## config.mk

```make
export PLATFORM = asap7
export DESIGN_NAME = shift_add_mul_8
export DESIGN_NICKNAME = d
export VERILOG_FILES = /design/src/rtl/shift_add_mul_8.sv
export SDC_FILE = /design/constraint.sdc
export NUM_CORES = 1
export LEC_CHECK = 0
export BUFFER_PORTS_ARGS = -buffer_cell BUFx4_ASAP7_75t_R
export CAP_MARGIN = 0
export CORE_ASPECT_RATIO = 0.8
export CORE_MARGIN = 1
export CORE_UTILIZATION = 58
export CORNER = TC
export CTS_CLUSTER_DIAMETER = 40
export DETAILED_ROUTE_END_ITERATION = 12
export GPL_TIMING_DRIVEN = 1
export PLACE_DENSITY = 0.85
export SKIP_CTS_REPAIR_TIMING = 1
export SLEW_MARGIN = 20
export SYNTH_ARGS = -nofsm -noshare
export SYNTH_HDL_FRONTEND = slang
export SYNTH_HIERARCHICAL = 1
export SYNTH_MINIMUM_KEEP_SIZE = 0
export SYNTH_SLANG_ARGS = --single-unit
```

## constraint.sdc

```tcl
# times in ps, capacitances in fF
create_clock -name clk -period 500 [get_ports clk]
set_input_delay 75 -clock clk [delete_from_list [all_inputs] [get_ports clk]]
set_output_delay 75 -clock clk [all_outputs]
set_load 2 [all_outputs]
```

## src/rtl/shift_add_mul_8.sv

```systemverilog
// 8-bit ripple adder used as the shared partial-product accumulator.
// Latency: combinational.
// Backpressure: none; pure function of its inputs.
module adder_8 (
    input  logic [7:0] a,
    input  logic [7:0] b,
    output logic [7:0] sum,
    output logic       cout
);

    assign {cout, sum} = {1'b0, a} + {1'b0, b};

endmodule

// Sequential 8x8 unsigned shift-add multiplier reusing one adder_8 per cycle.
// Latency: start accepted at E0, 8 iterations, done/product valid after E8 (9-cycle throughput).
// Backpressure: start is ignored while busy; accepted only in IDLE or DONE.
module shift_add_mul_8 (
    input  logic        clk,
    input  logic        rst_n,
    input  logic        start,
    input  logic [7:0]  a,
    input  logic [7:0]  b,
    output logic        busy,
    output logic        done,
    output logic [15:0] product,
    output logic        hi_nz
);

    typedef enum logic [1:0] {
        IDLE = 2'd0,
        RUN  = 2'd1,
        DONE = 2'd2
    } state_t;

    state_t      state_q;
    state_t      state_d;
    logic        accept;
    logic        last_iter;

    logic [7:0]  m_q;
    logic [7:0]  hi_q;
    logic [7:0]  lo_q;
    logic [2:0]  cnt_q;

    logic [7:0]  add_b;
    logic [7:0]  add_sum;
    logic        add_cout;
    logic [15:0] shifted;

    // Add the multiplicand when the current multiplier LSB is set, then shift right.
    assign add_b   = lo_q[0] ? m_q : 8'h00;
    assign shifted = {add_cout, add_sum, lo_q[7:1]};

    adder_8 u_adder (
        .a    (hi_q),
        .b    (add_b),
        .sum  (add_sum),
        .cout (add_cout)
    );

    assign last_iter = (cnt_q == 3'd7);

    always_ff @(posedge clk or negedge rst_n) begin
        if (!rst_n) begin
            state_q <= IDLE;
        end else begin
            state_q <= state_d;
        end
    end

    always_comb begin
        state_d = state_q;
        accept  = 1'b0;
        busy    = 1'b0;
        done    = 1'b0;
        case (state_q)
            IDLE: begin
                if (start) begin
                    accept  = 1'b1;
                    state_d = RUN;
                end
            end
            RUN: begin
                busy = 1'b1;
                if (last_iter) begin
                    state_d = DONE;
                end
            end
            DONE: begin
                done = 1'b1;
                if (start) begin
                    accept  = 1'b1;
                    state_d = RUN;
                end else begin
                    state_d = IDLE;
                end
            end
            default: begin
                state_d = IDLE;
            end
        endcase
    end

    always_ff @(posedge clk or negedge rst_n) begin
        if (!rst_n) begin
            m_q     <= 8'h00;
            hi_q    <= 8'h00;
            lo_q    <= 8'h00;
            cnt_q   <= 3'd0;
            product <= 16'h0000;
            hi_nz   <= 1'b0;
        end else if (accept) begin
            m_q   <= a;
            hi_q  <= 8'h00;
            lo_q  <= b;
            cnt_q <= 3'd0;
        end else if (state_q == RUN) begin
            hi_q  <= shifted[15:8];
            lo_q  <= shifted[7:0];
            cnt_q <= cnt_q + 3'd1;
            // Result registers only move on the final iteration so they hold steady otherwise.
            if (last_iter) begin
                product <= shifted;
                hi_nz   <= |shifted[15:8];
            end
        end
    end

endmodule

```

## asap7_excerpts/config.mk

```make
# Excerpt of asap7/config.mk
# The design's config.mk overrides what is set with ?=.
export DONT_USE_CELLS          = *x1p*_ASAP7* *xp*_ASAP7*
export DONT_USE_CELLS          += SDF* ICG*
export MIN_ROUTING_LAYER       ?= M2
export MIN_CLK_ROUTING_LAYER   ?= M4
export MAX_ROUTING_LAYER       ?= M7
```

## asap7_excerpts/tech.lef

```lef
# Excerpt of asap7/lef/asap7_tech_1x_201209.lef
LAYER M1
  TYPE ROUTING ;
  DIRECTION VERTICAL ;
  PITCH 0.036 ;
  WIDTH 0.018 ;
END M1
LAYER M2
  TYPE ROUTING ;
  DIRECTION HORIZONTAL ;
  WIDTH 0.018 ;
  PITCH 0.045 0.036 ;
END M2
LAYER M3
  TYPE ROUTING ;
  DIRECTION VERTICAL ;
  PITCH 0.036 ;
  WIDTH 0.018 ;
END M3
LAYER M4
  TYPE ROUTING ;
  DIRECTION HORIZONTAL ;
  PITCH 0.048 ;
  WIDTH 0.024 ;
END M4
LAYER M5
  TYPE ROUTING ;
  DIRECTION VERTICAL ;
  PITCH 0.048 ;
  WIDTH 0.024 ;
END M5
LAYER M6
  TYPE ROUTING ;
  DIRECTION HORIZONTAL ;
  PITCH 0.064 ;
  WIDTH 0.032 ;
END M6
LAYER M7
  TYPE ROUTING ;
  DIRECTION VERTICAL ;
  PITCH 0.064 ;
  WIDTH 0.032 ;
  TYPE ROUTING ;
  DIRECTION VERTICAL ;
END M7
# Excerpt of asap7/lef/asap7sc7p5t_28_R_1x_220121a.lef
SITE asap7sc7p5t
  CLASS CORE ;
  SIZE 0.054 BY 0.270 ;
END asap7sc7p5t
```

## asap7_excerpts/setRC.tcl

```tcl
# Excerpt of asap7/setRC.tcl
# Resistance in kohm and capacitance in fF, per um of wire. Final timing uses extracted values instead.
set_layer_rc -layer M2 -resistance 4.62311E-02 -capacitance 1.84542E-01
set_layer_rc -layer M3 -resistance 3.63251E-02 -capacitance 1.53955E-01
set_layer_rc -layer M4 -resistance 2.03083E-02 -capacitance 1.89434E-01
set_layer_rc -layer M5 -resistance 1.93005E-02 -capacitance 1.71593E-01
set_layer_rc -layer M6 -resistance 1.18619E-02 -capacitance 1.76146E-01
set_layer_rc -layer M7 -resistance 1.25311E-02 -capacitance 1.47030E-01
set_wire_rc -signal -resistance 3.23151E-02 -capacitance 1.73323E-01
set_wire_rc -clock -resistance 5.13971E-02 -capacitance 1.44549E-01
```

## asap7_excerpts/cells.lib

```liberty
/* Parts of the Liberty data used for synthesis and timing (excerpt, values as in the source).
   Cells: for some kinds of gate, the type with the most total area after synthesis (run 1). It also
   covers part of the worst setup path after layout (run 1). Some of that path's arcs have their
   delay table, with only the index points near the path's slews and loads. Where several tables fit
   an arc's edges, the slowest sets its delay; tables that set no delay on this path are left out.
   All files have the units and conditions of the first. Other cells, attributes and tables are
   omitted. */
/* asap7/lib/NLDM/asap7sc7p5t_INVBUF_RVT_TT_nldm_220122.lib.gz */
library (asap7sc7p5t_INVBUF_RVT_TT_nldm_211120) {
  delay_model : table_lookup;
  capacitive_load_unit (1,ff);
  leakage_power_unit : "1pW";
  time_unit : "1ps";
  voltage_unit : "1V";
  nom_temperature : 25;
  nom_voltage : 0.7;
  operating_conditions (PVT_0P7V_25C) {
    process : 1;
    temperature : 25;
    voltage : 0.7;
  }
  lu_table_template (delay_template_7x7_x1) {
    variable_1 : input_net_transition;
    variable_2 : total_output_net_capacitance;
  }
  cell (INVx1_ASAP7_75t_R) {
    area : 0.04374;
    leakage_power () {
      value : 51.1588;
    }
    pin (Y) {
      direction : output;
      function : "!A";
      timing () {
        related_pin : "A";
        timing_sense : negative_unate;
        timing_type : combinational;
        cell_fall (delay_template_7x7_x1) {
          index_1 ("10, 20, 40");
          index_2 ("0.72, 1.44, 2.88");
          values ( \
            "7.71302, 10.1596, 14.8368", \
            "10.1061, 13.3743, 18.4017", \
            "13.269, 17.8226, 24.5832" \
          );
        }
      }
    }
    pin (A) {
      direction : input;
      capacitance : 0.619928;
      rise_capacitance : 0.619928;
      fall_capacitance : 0.619647;
    }
  }
}
/* asap7/lib/NLDM/asap7sc7p5t_SEQ_RVT_TT_nldm_220123.lib */
library (asap7sc7p5t_SEQ_RVT_TT_nldm_220123) {
  lu_table_template (delay_template_7x7) {
    variable_1 : input_net_transition;
    variable_2 : total_output_net_capacitance;
  }
  cell (DFFASRHQNx1_ASAP7_75t_R) {
    area : 0.37908;
    leakage_power () {
      value : 288.555;
    }
    pin (QN) {
      direction : output;
      function : "IQN";
      timing () {
        related_pin : "CLK";
        timing_sense : non_unate;
        timing_type : rising_edge;
        cell_rise (delay_template_7x7) {
          index_1 ("40, 80, 160");
          index_2 ("0.72, 1.44, 2.88, 5.76");
          values ( \
            "61.9452, 67.1315, 75.668, 89.7751", \
            "69.8395, 75.034, 83.5705, 97.6775", \
            "80.5917, 85.7686, 94.3048, 108.414" \
          );
        }
      }
    }
    pin (CLK) {
      direction : input;
      capacitance : 0.462899;
      rise_capacitance : 0.462899;
      fall_capacitance : 0.461096;
    }
    pin (D) {
      direction : input;
      capacitance : 0.561679;
      rise_capacitance : 0.561679;
      fall_capacitance : 0.558755;
    }
    pin (RESETN) {
      direction : input;
      capacitance : 0.73979;
      rise_capacitance : 0.73979;
      fall_capacitance : 0.737324;
    }
    pin (SETN) {
      direction : input;
      capacitance : 1.07945;
      rise_capacitance : 1.07724;
      fall_capacitance : 1.07945;
    }
    ff (IQN,IQNN) {
      clear : "!SETN";
      clocked_on : "CLK";
      next_state : "!D";
      preset : "!RESETN";
    }
  }
}
/* asap7/lib/NLDM/asap7sc7p5t_SIMPLE_RVT_TT_nldm_211120.lib.gz */
library (asap7sc7p5t_SIMPLE_RVT_TT_nldm_211120) {
  lu_table_template (delay_template_7x7_x1) {
    variable_1 : input_net_transition;
    variable_2 : total_output_net_capacitance;
  }
  cell (AND2x2_ASAP7_75t_R) {
    area : 0.08748;
    pin (Y) {
      direction : output;
      function : "(A * B)";
      timing () {
        related_pin : "B";
        timing_sense : positive_unate;
        timing_type : combinational;
        cell_fall (delay_template_7x7_x1) {
          index_1 ("20, 40");
          index_2 ("1.44, 2.88");
          values ( \
            "24.3725, 27.4639", \
            "30.8326, 34.0313" \
          );
        }
      }
    }
    pin (A) {
      direction : input;
      capacitance : 0.483326;
      rise_capacitance : 0.483326;
      fall_capacitance : 0.470103;
    }
    pin (B) {
      direction : input;
      capacitance : 0.526322;
      rise_capacitance : 0.526025;
      fall_capacitance : 0.526322;
    }
  }
  cell (FAx1_ASAP7_75t_R) {
    area : 0.20412;
    pin (CON) {
      direction : output;
      function : "(!A * !B) + (!A * !CI) + (!B * !CI)";
      timing () {
        related_pin : "CI";
        timing_sense : negative_unate;
        timing_type : combinational;
        when : "(!A * B)";
        cell_rise (delay_template_7x7_x1) {
          index_1 ("5, 10, 20");
          index_2 ("0.72, 1.44");
          values ( \
            "18.5292, 24.3588", \
            "20.0723, 25.8776", \
            "23.0903, 28.9828" \
          );
        }
      }
    }
    pin (SN) {
      direction : output;
      function : "(A * B * !CI) + (A * !B * CI) + (!A * B * CI) + (!A * !B * !CI)";
    }
    pin (A) {
      direction : input;
      capacitance : 1.82696;
      rise_capacitance : 1.82329;
      fall_capacitance : 1.82696;
    }
    pin (B) {
      direction : input;
      capacitance : 1.99671;
      rise_capacitance : 1.99586;
      fall_capacitance : 1.99671;
    }
    pin (CI) {
      direction : input;
      capacitance : 1.49446;
      rise_capacitance : 1.4923;
      fall_capacitance : 1.49446;
    }
  }
  cell (NOR2x1_ASAP7_75t_R) {
    area : 0.08748;
    leakage_power () {
      value : 82.0628;
    }
    pin (Y) {
      direction : output;
      function : "(!A * !B)";
      timing () {
        related_pin : "A";
        timing_sense : negative_unate;
        timing_type : combinational;
        cell_fall (delay_template_7x7_x1) {
          index_1 ("20, 40");
          index_2 ("1.44, 2.88, 5.76");
          values ( \
            "16.4268, 21.2972, 30.6636", \
            "21.9899, 28.065, 37.7846" \
          );
        }
      }
    }
    pin (A) {
      direction : input;
      capacitance : 1.00136;
      rise_capacitance : 0.963743;
      fall_capacitance : 1.00136;
    }
    pin (B) {
      direction : input;
      capacitance : 1.01718;
      rise_capacitance : 1.01718;
      fall_capacitance : 1.01471;
    }
  }
  cell (OR4x1_ASAP7_75t_R) {
    area : 0.10206;
    pin (Y) {
      direction : output;
      function : "(A) + (B) + (C) + (D)";
      timing () {
        related_pin : "D";
        timing_sense : positive_unate;
        timing_type : combinational;
        cell_fall (delay_template_7x7_x1) {
          index_1 ("20, 40, 80");
          index_2 ("0.72, 1.44");
          values ( \
            "39.549, 43.6281", \
            "42.9612, 47.0284", \
            "47.8582, 52.0525" \
          );
        }
      }
    }
    pin (A) {
      direction : input;
      capacitance : 0.596175;
      rise_capacitance : 0.596175;
      fall_capacitance : 0.592498;
    }
    pin (B) {
      direction : input;
      capacitance : 0.551855;
      rise_capacitance : 0.541074;
      fall_capacitance : 0.551855;
    }
    pin (C) {
      direction : input;
      capacitance : 0.547777;
      rise_capacitance : 0.537029;
      fall_capacitance : 0.547777;
    }
    pin (D) {
      direction : input;
      capacitance : 0.567232;
      rise_capacitance : 0.554792;
      fall_capacitance : 0.567232;
    }
  }
}
```

Cells and area after synthesis (run 1), for the excerpt's cell types
Instances and area
  DFFASRHQNx1: number 46, area 17.438 µm²
  INVx1: number 41, area 1.793 µm²
  NOR2x1: number 18, area 1.575 µm²
  AND2x2: number 11, area 0.962 µm²
  OR4x1: number 9, area 0.919 µm²
  FAx1: number 1, area 0.204 µm²
  types not in the excerpt (29): number 130, area 14.580 µm²
  total: number 256, area 37.471 µm²

Cell delays on the worst setup path of the routed design (run 1)
Extracted parasitics: loads include the wires, and delays are computed at the effective capacitance, not at the whole load.
Start of the path
  path kind: register to register
  launch clock arrival: 56.9 ps
Arcs
  DFFASRHQNx1: arc CLK to QN, transitions rise to rise, wire delay to the input 0.0 ps, slew at the input 41.6 ps, load 2.24 fF, cell delay 72.1 ps
  NOR2x1: arc A to Y, transitions rise to fall, wire delay to the input 0.2 ps, slew at the input 34.1 ps, load 2.90 fF, cell delay 26.0 ps
  AND2x2: arc B to Y, transitions fall to fall, wire delay to the input 0.3 ps, slew at the input 29.4 ps, load 2.65 fF, cell delay 30.0 ps
  FAx1: arc CI to CON, transitions fall to rise, wire delay to the input 0.2 ps, slew at the input 14.4 ps, load 0.69 fF, cell delay 21.1 ps
  INVx1: arc A to Y, transitions rise to fall, wire delay to the input 0.0 ps, slew at the input 38.0 ps, load 1.72 fF, cell delay 18.6 ps
  AO221x1: arc B2 to Y, transitions fall to fall, wire delay to the input 0.1 ps, slew at the input 21.0 ps, load 1.84 fF, cell delay 37.1 ps
  AND2x2: arc B to Y, transitions fall to fall, wire delay to the input 0.1 ps, slew at the input 20.2 ps, load 1.64 fF, cell delay 24.8 ps
  AO221x1: arc A1 to Y, transitions fall to fall, wire delay to the input 0.1 ps, slew at the input 10.7 ps, load 1.96 fF, cell delay 35.8 ps
  OR4x1: arc D to Y, transitions fall to fall, wire delay to the input 0.1 ps, slew at the input 20.9 ps, load 0.57 fF, cell delay 38.9 ps
  OR5x1: arc E to Y, transitions fall to fall, wire delay to the input 0.0 ps, slew at the input 12.7 ps, load 0.72 fF, cell delay 47.1 ps
  OA21x2: arc A2 to Y, transitions fall to fall, wire delay to the input 0.1 ps, slew at the input 16.1 ps, load 0.78 fF, cell delay 25.4 ps
End of the path
  arrival: 435.0 ps
  required time: 554.6 ps
  path slack: 119.6 ps

==> results of run 1 <==
==> state kept, by name, indices dropped and copies added (netlist names) <==
register	flops
product	16
hi_q	8
lo_q	8
m_q	8
cnt_q	3
state_q	2
hi_nz	1
==> power breakdown <==
part	leakage [nW]	internal, W	switching (W)	total [W]
registers	7.77	0.000177	0.0000311	0.000208
logic	21.3	0.000172	0.000174	0.000347
clock network	0.946	0.0000249	0.0000357	0.0000606
total	30.0	0.000374	0.000241	0.000615
==> synthesized netlist by cell type (all sizes together) <==
| cell type | number | share of area |
|---|---|---|
| AO31 | 3 | 0.019 |
| INV | 42 | 0.050 |
| OR4 | 9 | 0.025 |
| NOR2 | 18 | 0.042 |
| NAND2 | 2 | 0.0047 |
| BUF | 14 | 0.031 |
| MAJ | 3 | 0.011 |
| AOI21 | 2 | 0.0062 |
| AND2 | 11 | 0.026 |
| XNOR2 | 2 | 0.0086 |
| OR5 | 1 | 0.0031 |
| OA31 | 1 | 0.0058 |
| XOR2 | 10 | 0.043 |
| OAI21 | 2 | 0.0062 |
| TIEHI | 1 | 0.0012 |
| AO221 | 10 | 0.039 |
| AND3 | 11 | 0.026 |
| AO33 | 1 | 0.0039 |
| AO32 | 10 | 0.031 |
| AOI211 | 1 | 0.0047 |
| FA | 1 | 0.0054 |
| AND5 | 1 | 0.0031 |
| AND4 | 9 | 0.025 |
| OR2 | 3 | 0.0070 |
| AO21 | 24 | 0.060 |
| OR3 | 5 | 0.012 |
| DFFASRHQN | 46 | 0.47 |
| OA211 | 1 | 0.0031 |
| NOR3 | 1 | 0.0043 |
| OA21 | 11 | 0.030 |
==> area by class of cell <==
class | instances | area share
multi-input combinational | 153 | 0.380
tap | 52 | 0.0340
timing repair buffer | 40 | 0.0905
tie | 46 | 0.0451
inverter | 42 | 0.0418
clock inverter | 1 | 0.00229
clock buffer | 7 | 0.0160
sequential | 46 | 0.391
==> cells in the final DEF, fill, tap and decap left out, drive strengths merged <==
cell type | Yosys | final
TIEHI | 1 | 46
OA21 | 11 | 11
XNOR2 | 2 | 2
MAJ | 3 | 3
AO32 | 10 | 10
OR5 | 1 | 1
DFFASRHQN | 46 | 46
AND4 | 9 | 9
NOR3 | 1 | 1
AOI211 | 1 | 1
AO33 | 1 | 1
NOR2 | 18 | 18
AOI21 | 2 | 2
INV | 42 | 43
AO21 | 24 | 24
AND2 | 11 | 11
NAND2 | 2 | 2
OR2 | 3 | 3
OA31 | 1 | 1
OR4 | 9 | 9
OAI21 | 2 | 2
BUF | 14 | 47
AND5 | 1 | 1
FA | 1 | 1
OR3 | 5 | 5
XOR2 | 10 | 10
AO221 | 10 | 10
AO31 | 3 | 3
AND3 | 11 | 11
OA211 | 1 | 1
==> metal layers <==
layer  wire, µm  part of all wire  track usage
M6            0                 0            0
M7            0                 0            0
M4           80              0.11       0.0290
M3          337              0.47        0.162
M2          263              0.37        0.215
M5           35             0.049       0.0325
==> stage by stage <==
stage                     std cells  hold slack (ps)   util
after global routing            387             27.1  0.714
after floorplan                 301             53.8      -
after detailed placement        379             58.8  0.701
after global placement          379             57.6  0.701
final                           387             25.8  0.714
after CTS                       387             29.8  0.714
==> cell families after synthesis <==
logic type      count (synthesis)
flops                          46
simple gates                   71
buf+inv                        56
fa+ha+maj                       4
compound gates                 66
xor+xnor                       12
other cells                     1
==> worst max-delay path, delay by kind of cell, from the launching register on <==
kind | cells | cell delay (ps)
buf+inv | 1 | 19
simple gates | 5 | 167
flops | 1 | 72
compound gates | 3 | 98
fa+ha+maj | 1 | 21
==> final timing paths <==
| kind | slack (ps) | to | startpoint | cells after the start |
|---|---|---|---|---|
| max | 120 | hi_nz$_DFFE_PN0P_ | m_q[0]$_DFFE_PN0P_ | 10 |
| min | 26 | product[2]$_DFFE_PN0P_ | rst_n | 1 |
| max reg2reg | 120 | hi_nz$_DFFE_PN0P_ | m_q[0]$_DFFE_PN0P_ | 10 |
| min reg2reg | 57 | lo_q[7]$_DFFE_PN0P_ | lo_q[7]$_DFFE_PN0P_ | 1 |
| max in group asynchronous | 437 | m_q[2]$_DFFE_PN0P_ | rst_n | 1 |
| min in group clk | 37 | m_q[4]$_DFFE_PN0P_ | a[4] | 2 |
==> results.toml, run 1 <==
[layout]
multi_input_area_um2 = 17.0
n_antenna_cell = 0
layout.nets = 354
fin_area_um2 = 44.6
drive_above_1_share = 0.310
regArea_um2 = 17.4
area_growth_pct = 19.1
fillers = 317

[worst_setup_path]
worst_setup_path_start_kind = "flop"
cp_max_fo = 4
crit_type = "reg -> reg"
cp-end-kind = "flop"
max_stage_delay_ps = 72
crit_required_ps = 555
crit_chain = "NOR2x1 -> AND2x2 -> FAx1 -> INVx1 -> AO221x1 -> AND2x2 -> AO221x1 -> OR4x1 -> OR5x1 -> OA21x2"
critPathSlowestCell = "DFFASRHQNx1"
worst_ep_arrival_time_ps = 435

[placement]
place_congestion = 0.538
pre_cts_slack_ps = 124
place_area_um2 = 43.8
io_buffers = 37
dpl.hpwl_um = 524

[global_route]
grt.total_usage = 0.0891
grt_pass1_wl_mm = 1.16
grt_overflow_total = 0
grt_pass1_vias = 2428
grt_max_degree = 47

[floorplanning]
core_um2 = 62.5
top_level_ports = 38
start_util = 0.599
dieWidth_um = 11.0
die_area_um2 = 101
row_count = 26
die_y_um = 9.19

[cts]
worstSkewPairLatency_ps = 58
clk_path_buf_depth = 2
cts.clk_slew.worst_paths_ps = 42
cts_tree = "built"
numCtsBuffers = 5
htreeDepth = 2
clock-sinks = 46
root_buffer = "BUFx2"

[logic_synthesis]
synth_xor_area_frac = 0.0518
netlist_instances = 256
synth_seq_cells = 46
synth_cell_type_count = 35
yosys_warnings = 33
synth_area_um2 = 37.5
synth_comb_area_leader = "compound AO/OA/AOI/OAI gates"
synth.yosys.seq_area_share = 0.465
synth-simple-area-share = 0.177
synthAdderAreaFrac = 0.0160
synth_compound_area_frac = 0.208
syn_area_per_cell_um2 = 0.146

[sta]
timing.final.hold_violations = 0
fmax_ghz = 2.63
finalCritPeriodShare = 0.761
min_period_ps = 380
setup_viol = 0
rsz0062_at_grt = "false"
tightest_slew_ps = 111
fin_skew_ps = 6.15
finalWorstSetupSlack_ps = 120
slew_headroom = 0.654
drv_slew = 0
setup-tns-final_ps = 0

[detailed_routing]
wl_per_cell_um = 1.85
viasPerCell = 7.02
drtAntennaViolNets = 0
first_pass_iters = 4
wirelength_um = 716
drt_iter0_drc = 143
vias = 2715
route.detailed.drc = 0

[power_and_ir_drop]
p_leak_nw = 30.0
vdd_drop_max_mv = 3.47
p_per_area_nw_per_um2 = 13800
p_total_w = 0.000615

[run_status]
status = "finished clean"

[min_path]
hp-class = "in -> async"

[flow_run]
drv_cap = 0
Power figures use the tool's default switching activity.
==> inputs of run 2 (changes only) <==
--- a/config.mk
+++ b/config.mk
@@ -9,12 +9,12 @@
 export CAP_MARGIN = 0
 export CORE_ASPECT_RATIO = 0.8
 export CORE_MARGIN = 1
-export CORE_UTILIZATION = 58
+export CORE_UTILIZATION = 52
 export CORNER = TC
 export CTS_CLUSTER_DIAMETER = 40
 export DETAILED_ROUTE_END_ITERATION = 12
 export GPL_TIMING_DRIVEN = 1
-export PLACE_DENSITY = 0.85
+export PLACE_DENSITY = 0.81
 export SKIP_CTS_REPAIR_TIMING = 1
 export SLEW_MARGIN = 20
 export SYNTH_ARGS = -nofsm -noshare
==> constraint.sdc (replaced) <==
# times in ps, capacitances in fF
create_clock -name clk -period 325 [get_ports clk]
set_input_delay 48.75 -clock clk [delete_from_list [all_inputs] [get_ports clk]]
set_output_delay 48.75 -clock clk [all_outputs]
set_load 2 [all_outputs]
==> run 2 against run 1 <==
The flow now finishes with violations (setup timing); largest cell class unchanged; first-iteration DRC count is 57% lower; register-to-register slack worse by 150 ps; largest power group unchanged; clock power is 22% higher; final area is 7.1% higher; utilization is 2.0 points lower; global-route usage is 0.085 points higher; clock skew is 0.64 ps lower; sequential power is 54% higher; non-clock buffer count is 37 higher; highest routed layer unchanged; sequential share of layout area is 2.6 points lower; routed wire length is 8.5% higher.
==> results.toml, run 2 (synthesized netlist as in run 1, its figures left out) <==
[run_status]
status = "finished, violations left"
violations = "setup timing"

[worst_setup_path]
critPathSlowestCell = "DFFASRHQNx1"
crit_required_ps = 384
cpMostUsedCell = "AO221x1"
cp_max_fo = 4
crit_chain = "NOR2x2 -> AND2x4 -> FAx1 -> INVx1 -> AO221x1 -> AND2x2 -> AO221x1 -> OR4x1 -> OR5x1 -> OA21x2"
cp-end-kind = "flop"
crit_buf_inv = 1
crit_path_start = "lo_q[0]$_DFFE_PN0P_"
max_stage_delay_ps = 85
worst_ep_arrival_time_ps = 416
r2r_setup_slack_ps = -32
regToRegStartpoint = "lo_q[0]$_DFFE_PN0P_"
cpLargestDelayFamily = "simple AND/OR/NAND/NOR gates"
worst_setup_path_start_kind = "flop"
crit_type = "reg -> reg"

[detailed_routing]
viasPerCell = 6.82
dr_wl_m3_um = 363
wl_m4_um = 111
route.detailed.drc = 0
wl_per_cell_um = 1.83
m2_length_um = 280
wirelength_um = 777
drtAntennaViolNets = 0
drt_iter0_drc = 61
first_pass_iters = 4
vias = 2899

[sta]
drv_slew = 0
min_period_ps = 357
finalCritPeriodShare = 1.10
setup-tns-final_ps = -125
fmax_ghz = 2.80
setup_viol = 7
tightest_slew_ps = 115
timing.final.hold_violations = 0
slew_headroom = 0.639
finalWorstSetupSlack_ps = -32.0
fin_skew_ps = 5.51
rsz0062_at_grt = "true"

[cts]
worstSkewPairLatency_ps = 56
clk_path_buf_depth = 2
clock-sinks = 46
cts.clk_slew.worst_paths_ps = 42
numCtsBuffers = 5
cts_tree = "built"
htreeDepth = 2
root_buffer = "BUFx2"

[placement]
place_congestion = 0.555
io_buffers = 37
dpl.hpwl_um = 585
place_area_um2 = 46.9
pre_cts_slack_ps = -31.6

[global_route]
grt_max_degree = 47
grt_pass1_wl_mm = 1.27
grt.total_usage = 0.0900
grt_pass1_vias = 2606
grt_overflow_total = 0

[power_and_ir_drop]
vdd_drop_max_mv = 5.47
p_total_w = 0.00102
p_leak_nw = 35.3
p_per_area_nw_per_um2 = 21300

[floorplanning]
die_y_um = 9.59
dieWidth_um = 11.5
start_util = 0.544
row_count = 27
core_um2 = 68.9
die_area_um2 = 110
top_level_ports = 38

[layout]
layout.nets = 391
fin_area_um2 = 47.8
drive_above_1_share = 0.383
n_antenna_cell = 0
regMostFlops = "product"
area_growth_pct = 27.6
layout_common_cells = "46 x DFFASRHQNx1, 46 x TIEHIx1, 41 x INVx1"
largest_reg_flops = 16

[flow_run]
drv_cap = 0

[min_path]
hp-class = "in -> async"
==> run 2: cell count changes in the layout (fill, tap and decap cells not counted) <==
cell | before | now
BUFx3 | 3 | 40
BUFx8 | 2 | 0
AND2x2 | 11 | 10
NOR2x2 | 0 | 2
AND2x4 | 0 | 1
BUFx2 | 5 | 6
INVx5 | 1 | 0
INVx4 | 0 | 1
NOR2x1 | 18 | 16
==> run 2: where the power goes <==
group / leakage [nW] / switching, W / internal, W
sequential: 7.77 / 0.0000478 / 0.000272
combinational: 27.0 / 0.000292 / 0.000334
clock: 0.512 / 0.0000536 / 0.0000204
==> run 2: worst paths after layout <==
path / end / cells past startpoint
worst max-delay path: hi_nz$_DFFE_PN0P_ / 10
worst min-delay path: product[3]$_DFFE_PN0P_ / 1
worst max register to register: hi_nz$_DFFE_PN0P_ / 10
worst min register to register: lo_q[7]$_DFFE_PN0P_ / 1
max in group asynchronous: product[2]$_DFFE_PN0P_ / 1
min in group clk: m_q[1]$_DFFE_PN0P_ / 2
==> run 2: layer usage <==
metal | track usage | up-vias | part of all wire
M7 | 0 | - | 0
M6 | 0 | 0 | 0
M5 | 0.0185 | 0 | 0.027
M4 | 0.0391 | 27 | 0.14
M3 | 0.165 | 242 | 0.47
M2 | 0.219 | 1564 | 0.36
M1 | - | 1066 | -
==> run 2: area by class of cell <==
class | instances | area, µm²
repair buffers | 77 | 7.28
clock buffers | 6 | 0.437
fillers | 365 | 21.1
flip-flops and latches | 46 | 17.4
inverters | 42 | 1.87
clock inverters | 1 | 0.0875
tie cells | 46 | 2.01
well taps | 54 | 1.57
multi-input cells | 153 | 17.1
==> run 2: per-stage QoR <==
stage / utilization / cells / hold slack (ps)
global placement: 0.681 / 414 / 58.1
finish: 0.694 / 425 / 2.77
global route: 0.694 / 425 / 0.288
CTS: 0.688 / 421 / 7.93
floorplan: - / 301 / 27.6
detailed placement: 0.681 / 414 / 58.8
==> inputs of run 3 (changes only) <==
--- a/config.mk
+++ b/config.mk
@@ -5,6 +5,7 @@
 export SDC_FILE = /design/constraint.sdc
 export NUM_CORES = 1
 export LEC_CHECK = 0
+export ABC_CLOCK_PERIOD_IN_PS = 325
 export BUFFER_PORTS_ARGS = -buffer_cell BUFx4_ASAP7_75t_R
 export CAP_MARGIN = 0
 export CORE_ASPECT_RATIO = 0.8
==> constraint.sdc (replaced) <==
# times in ps, capacitances in fF
create_clock -name clk -period 325 [get_ports clk]
set_input_delay 16.25 -clock clk [delete_from_list [all_inputs] [get_ports clk]]
set_output_delay 16.25 -clock clk [all_outputs]
set_load 2 [all_outputs]
==> run 3 against run 2 <==
The flow still finishes with violations (setup timing); clock power is 8.9% higher; routed wire length is 4.6% higher; die area stayed put; critical path depth stayed put; final cell count is 6.6% higher; sequential power hardly changed; fmax is 0.77% higher; global-route usage is 0.074 points lower; setup slack better by 2.7 ps; utilization is 3.2 points higher; worst hold slack worse by 0.67 ps; critical endpoint unchanged; largest cell class unchanged.
==> results.toml, run 3 (synthesized netlist as in run 1, its figures left out) <==
[power_and_ir_drop]
p_leak_nw = 37.4
p_per_area_nw_per_um2 = 20600
vdd_drop_max_mv = 5.65

[run_status]
status = "finished, violations left"
violations = "setup timing"

[flow_run]
drv_cap = 0

[detailed_routing]
viasPerCell = 6.71
wirelength_um = 813
vias = 3040
drtAntennaViolNets = 0
wl_per_cell_um = 1.79
first_pass_iters = 4
drt_iter0_drc = 119
m2_length_um = 307
dr_wl_m3_um = 391
route.detailed.drc = 0
wl_m4_um = 90

[placement]
io_buffers = 37
dp.cells = 413
dpl.hpwl_um = 596
place_congestion = 0.558

[min_path]
hp-class = "in -> reg"

[sta]
setup-tns-final_ps = -129
slew_headroom = 0.382
finalCritPeriodShare = 1.09
min_period_ps = 354
fin_skew_ps = 5.95
finalWorstSetupSlack_ps = -29.3
setup_viol = 8
drv_slew = 0
rsz0062_at_grt = "true"
fmax_ghz = 2.82
tightest_slew_ps = 198
timing.final.hold_violations = 0

[layout]
layout_common_cells = "46 x DFFASRHQNx1, 46 x TIEHIx1, 41 x INVx1"
final_cells = 453
multi_input_area_um2 = 17.1
n_antenna_cell = 0
fillers = 332
largest_reg_flops = 16
regMostFlops = "product"
regArea_um2 = 17.4
layout.nets = 419
area_growth_pct = 33.4
drive_above_1_share = 0.426

[worst_setup_path]
crit_required_ps = 381
worst_ep_arrival_time_ps = 411
cp-end-kind = "flop"
crit_type = "reg -> reg"
worst_setup_path_start_kind = "flop"
cp_max_fo = 4

[floorplanning]
row_count = 27
die_y_um = 9.59
core_um2 = 68.9
top_level_ports = 38
start_util = 0.544
dieWidth_um = 11.5
die_area_um2 = 110

[cts]
root_buffer = "BUFx2"
cts.clk_slew.worst_paths_ps = 42
clock-sinks = 46
htreeDepth = 2
numCtsBuffers = 5
cts_tree = "built"
worstSkewPairLatency_ps = 56
clk_path_buf_depth = 2

[global_route]
grt_pass1_wl_mm = 1.26
grt_pass1_vias = 2704
grt_overflow_total = 0
grt.total_usage = 0.0893
grt_max_degree = 47
run 3: cell types whose count changed in the layout (fill, tap and decap cells not counted), sizes merged:
cell,change
BUF,+28
run 3: through the flow:
stage	cell area [µm²]	power [W]	hold slack, ps	worst slack (ps)	util
final	50.0	0.00103	2.10	-29.3	0.726
after global routing	50.0	0.00106	-0.160	-37.0	0.726
after CTS	47.5	0.00101	-26.3	-32.0	0.689
after detailed placement	46.9	0.000935	41.7	-27.7	0.680
after global placement	46.9	0.000926	41.9	-23.4	0.680
after floorplan	39.6	0.000759	-4.91	-29.0	-
run 3: worst paths after layout:
kind,from,depth (start not counted),slack [ps],end
worst max-delay path,lo_q[0]$_DFFE_PN0P_,10,-29,hi_nz$_DFFE_PN0P_
min in group asynchronous,rst_n,3,28,product[4]$_DFFE_PN0P_
worst min-delay path,b[3],3,2,lo_q[3]$_DFFE_PN0P_
max in group asynchronous,rst_n,3,254,hi_q[6]$_DFFE_PN0P_
worst max register to register,lo_q[0]$_DFFE_PN0P_,10,-29,hi_nz$_DFFE_PN0P_
worst min register to register,lo_q[7]$_DFFE_PN0P_,1,56,lo_q[7]$_DFFE_PN0P_
run 3: routing by layer:
layer,vias up,track usage,part of all wire
M1,1122,-,-
M2,1676,0.218,0.38
M3,210,0.169,0.48
M4,32,0.0247,0.11
M5,0,0.0249,0.030
M6,0,0,0
M7,-,0,0
run 3: critical path, cell delays in order, from the launching register on:
cell,delay (ps)
DFFASRHQNx1,84
NOR2x2,22
AND2x4,24
FAx1,19
INVx1,16
AO221x1,34
AND2x2,23
AO221x1,34
OR4x1,33
OR5x1,41
OA21x2,25
run 3: cell type report:
type,instances,area share
multi-input cells,153,0.343
well taps,54,0.0315
flip-flops and latches,46,0.349
inverters,42,0.0373
clock inverters,1,0.00146
tie cells,46,0.0402
clock buffers,6,0.0108
repair buffers,105,0.187
run 3: power by group:
| part | internal [W] | leakage (nW) | switching (W) |
|---|---|---|---|
| combinational | 0.000336 | 29.0 | 0.000292 |
| clock | 0.0000274 | 0.657 | 0.0000532 |
| sequential | 0.000272 | 7.77 | 0.0000485 |
| total | 0.000635 | 37.4 | 0.000394 |
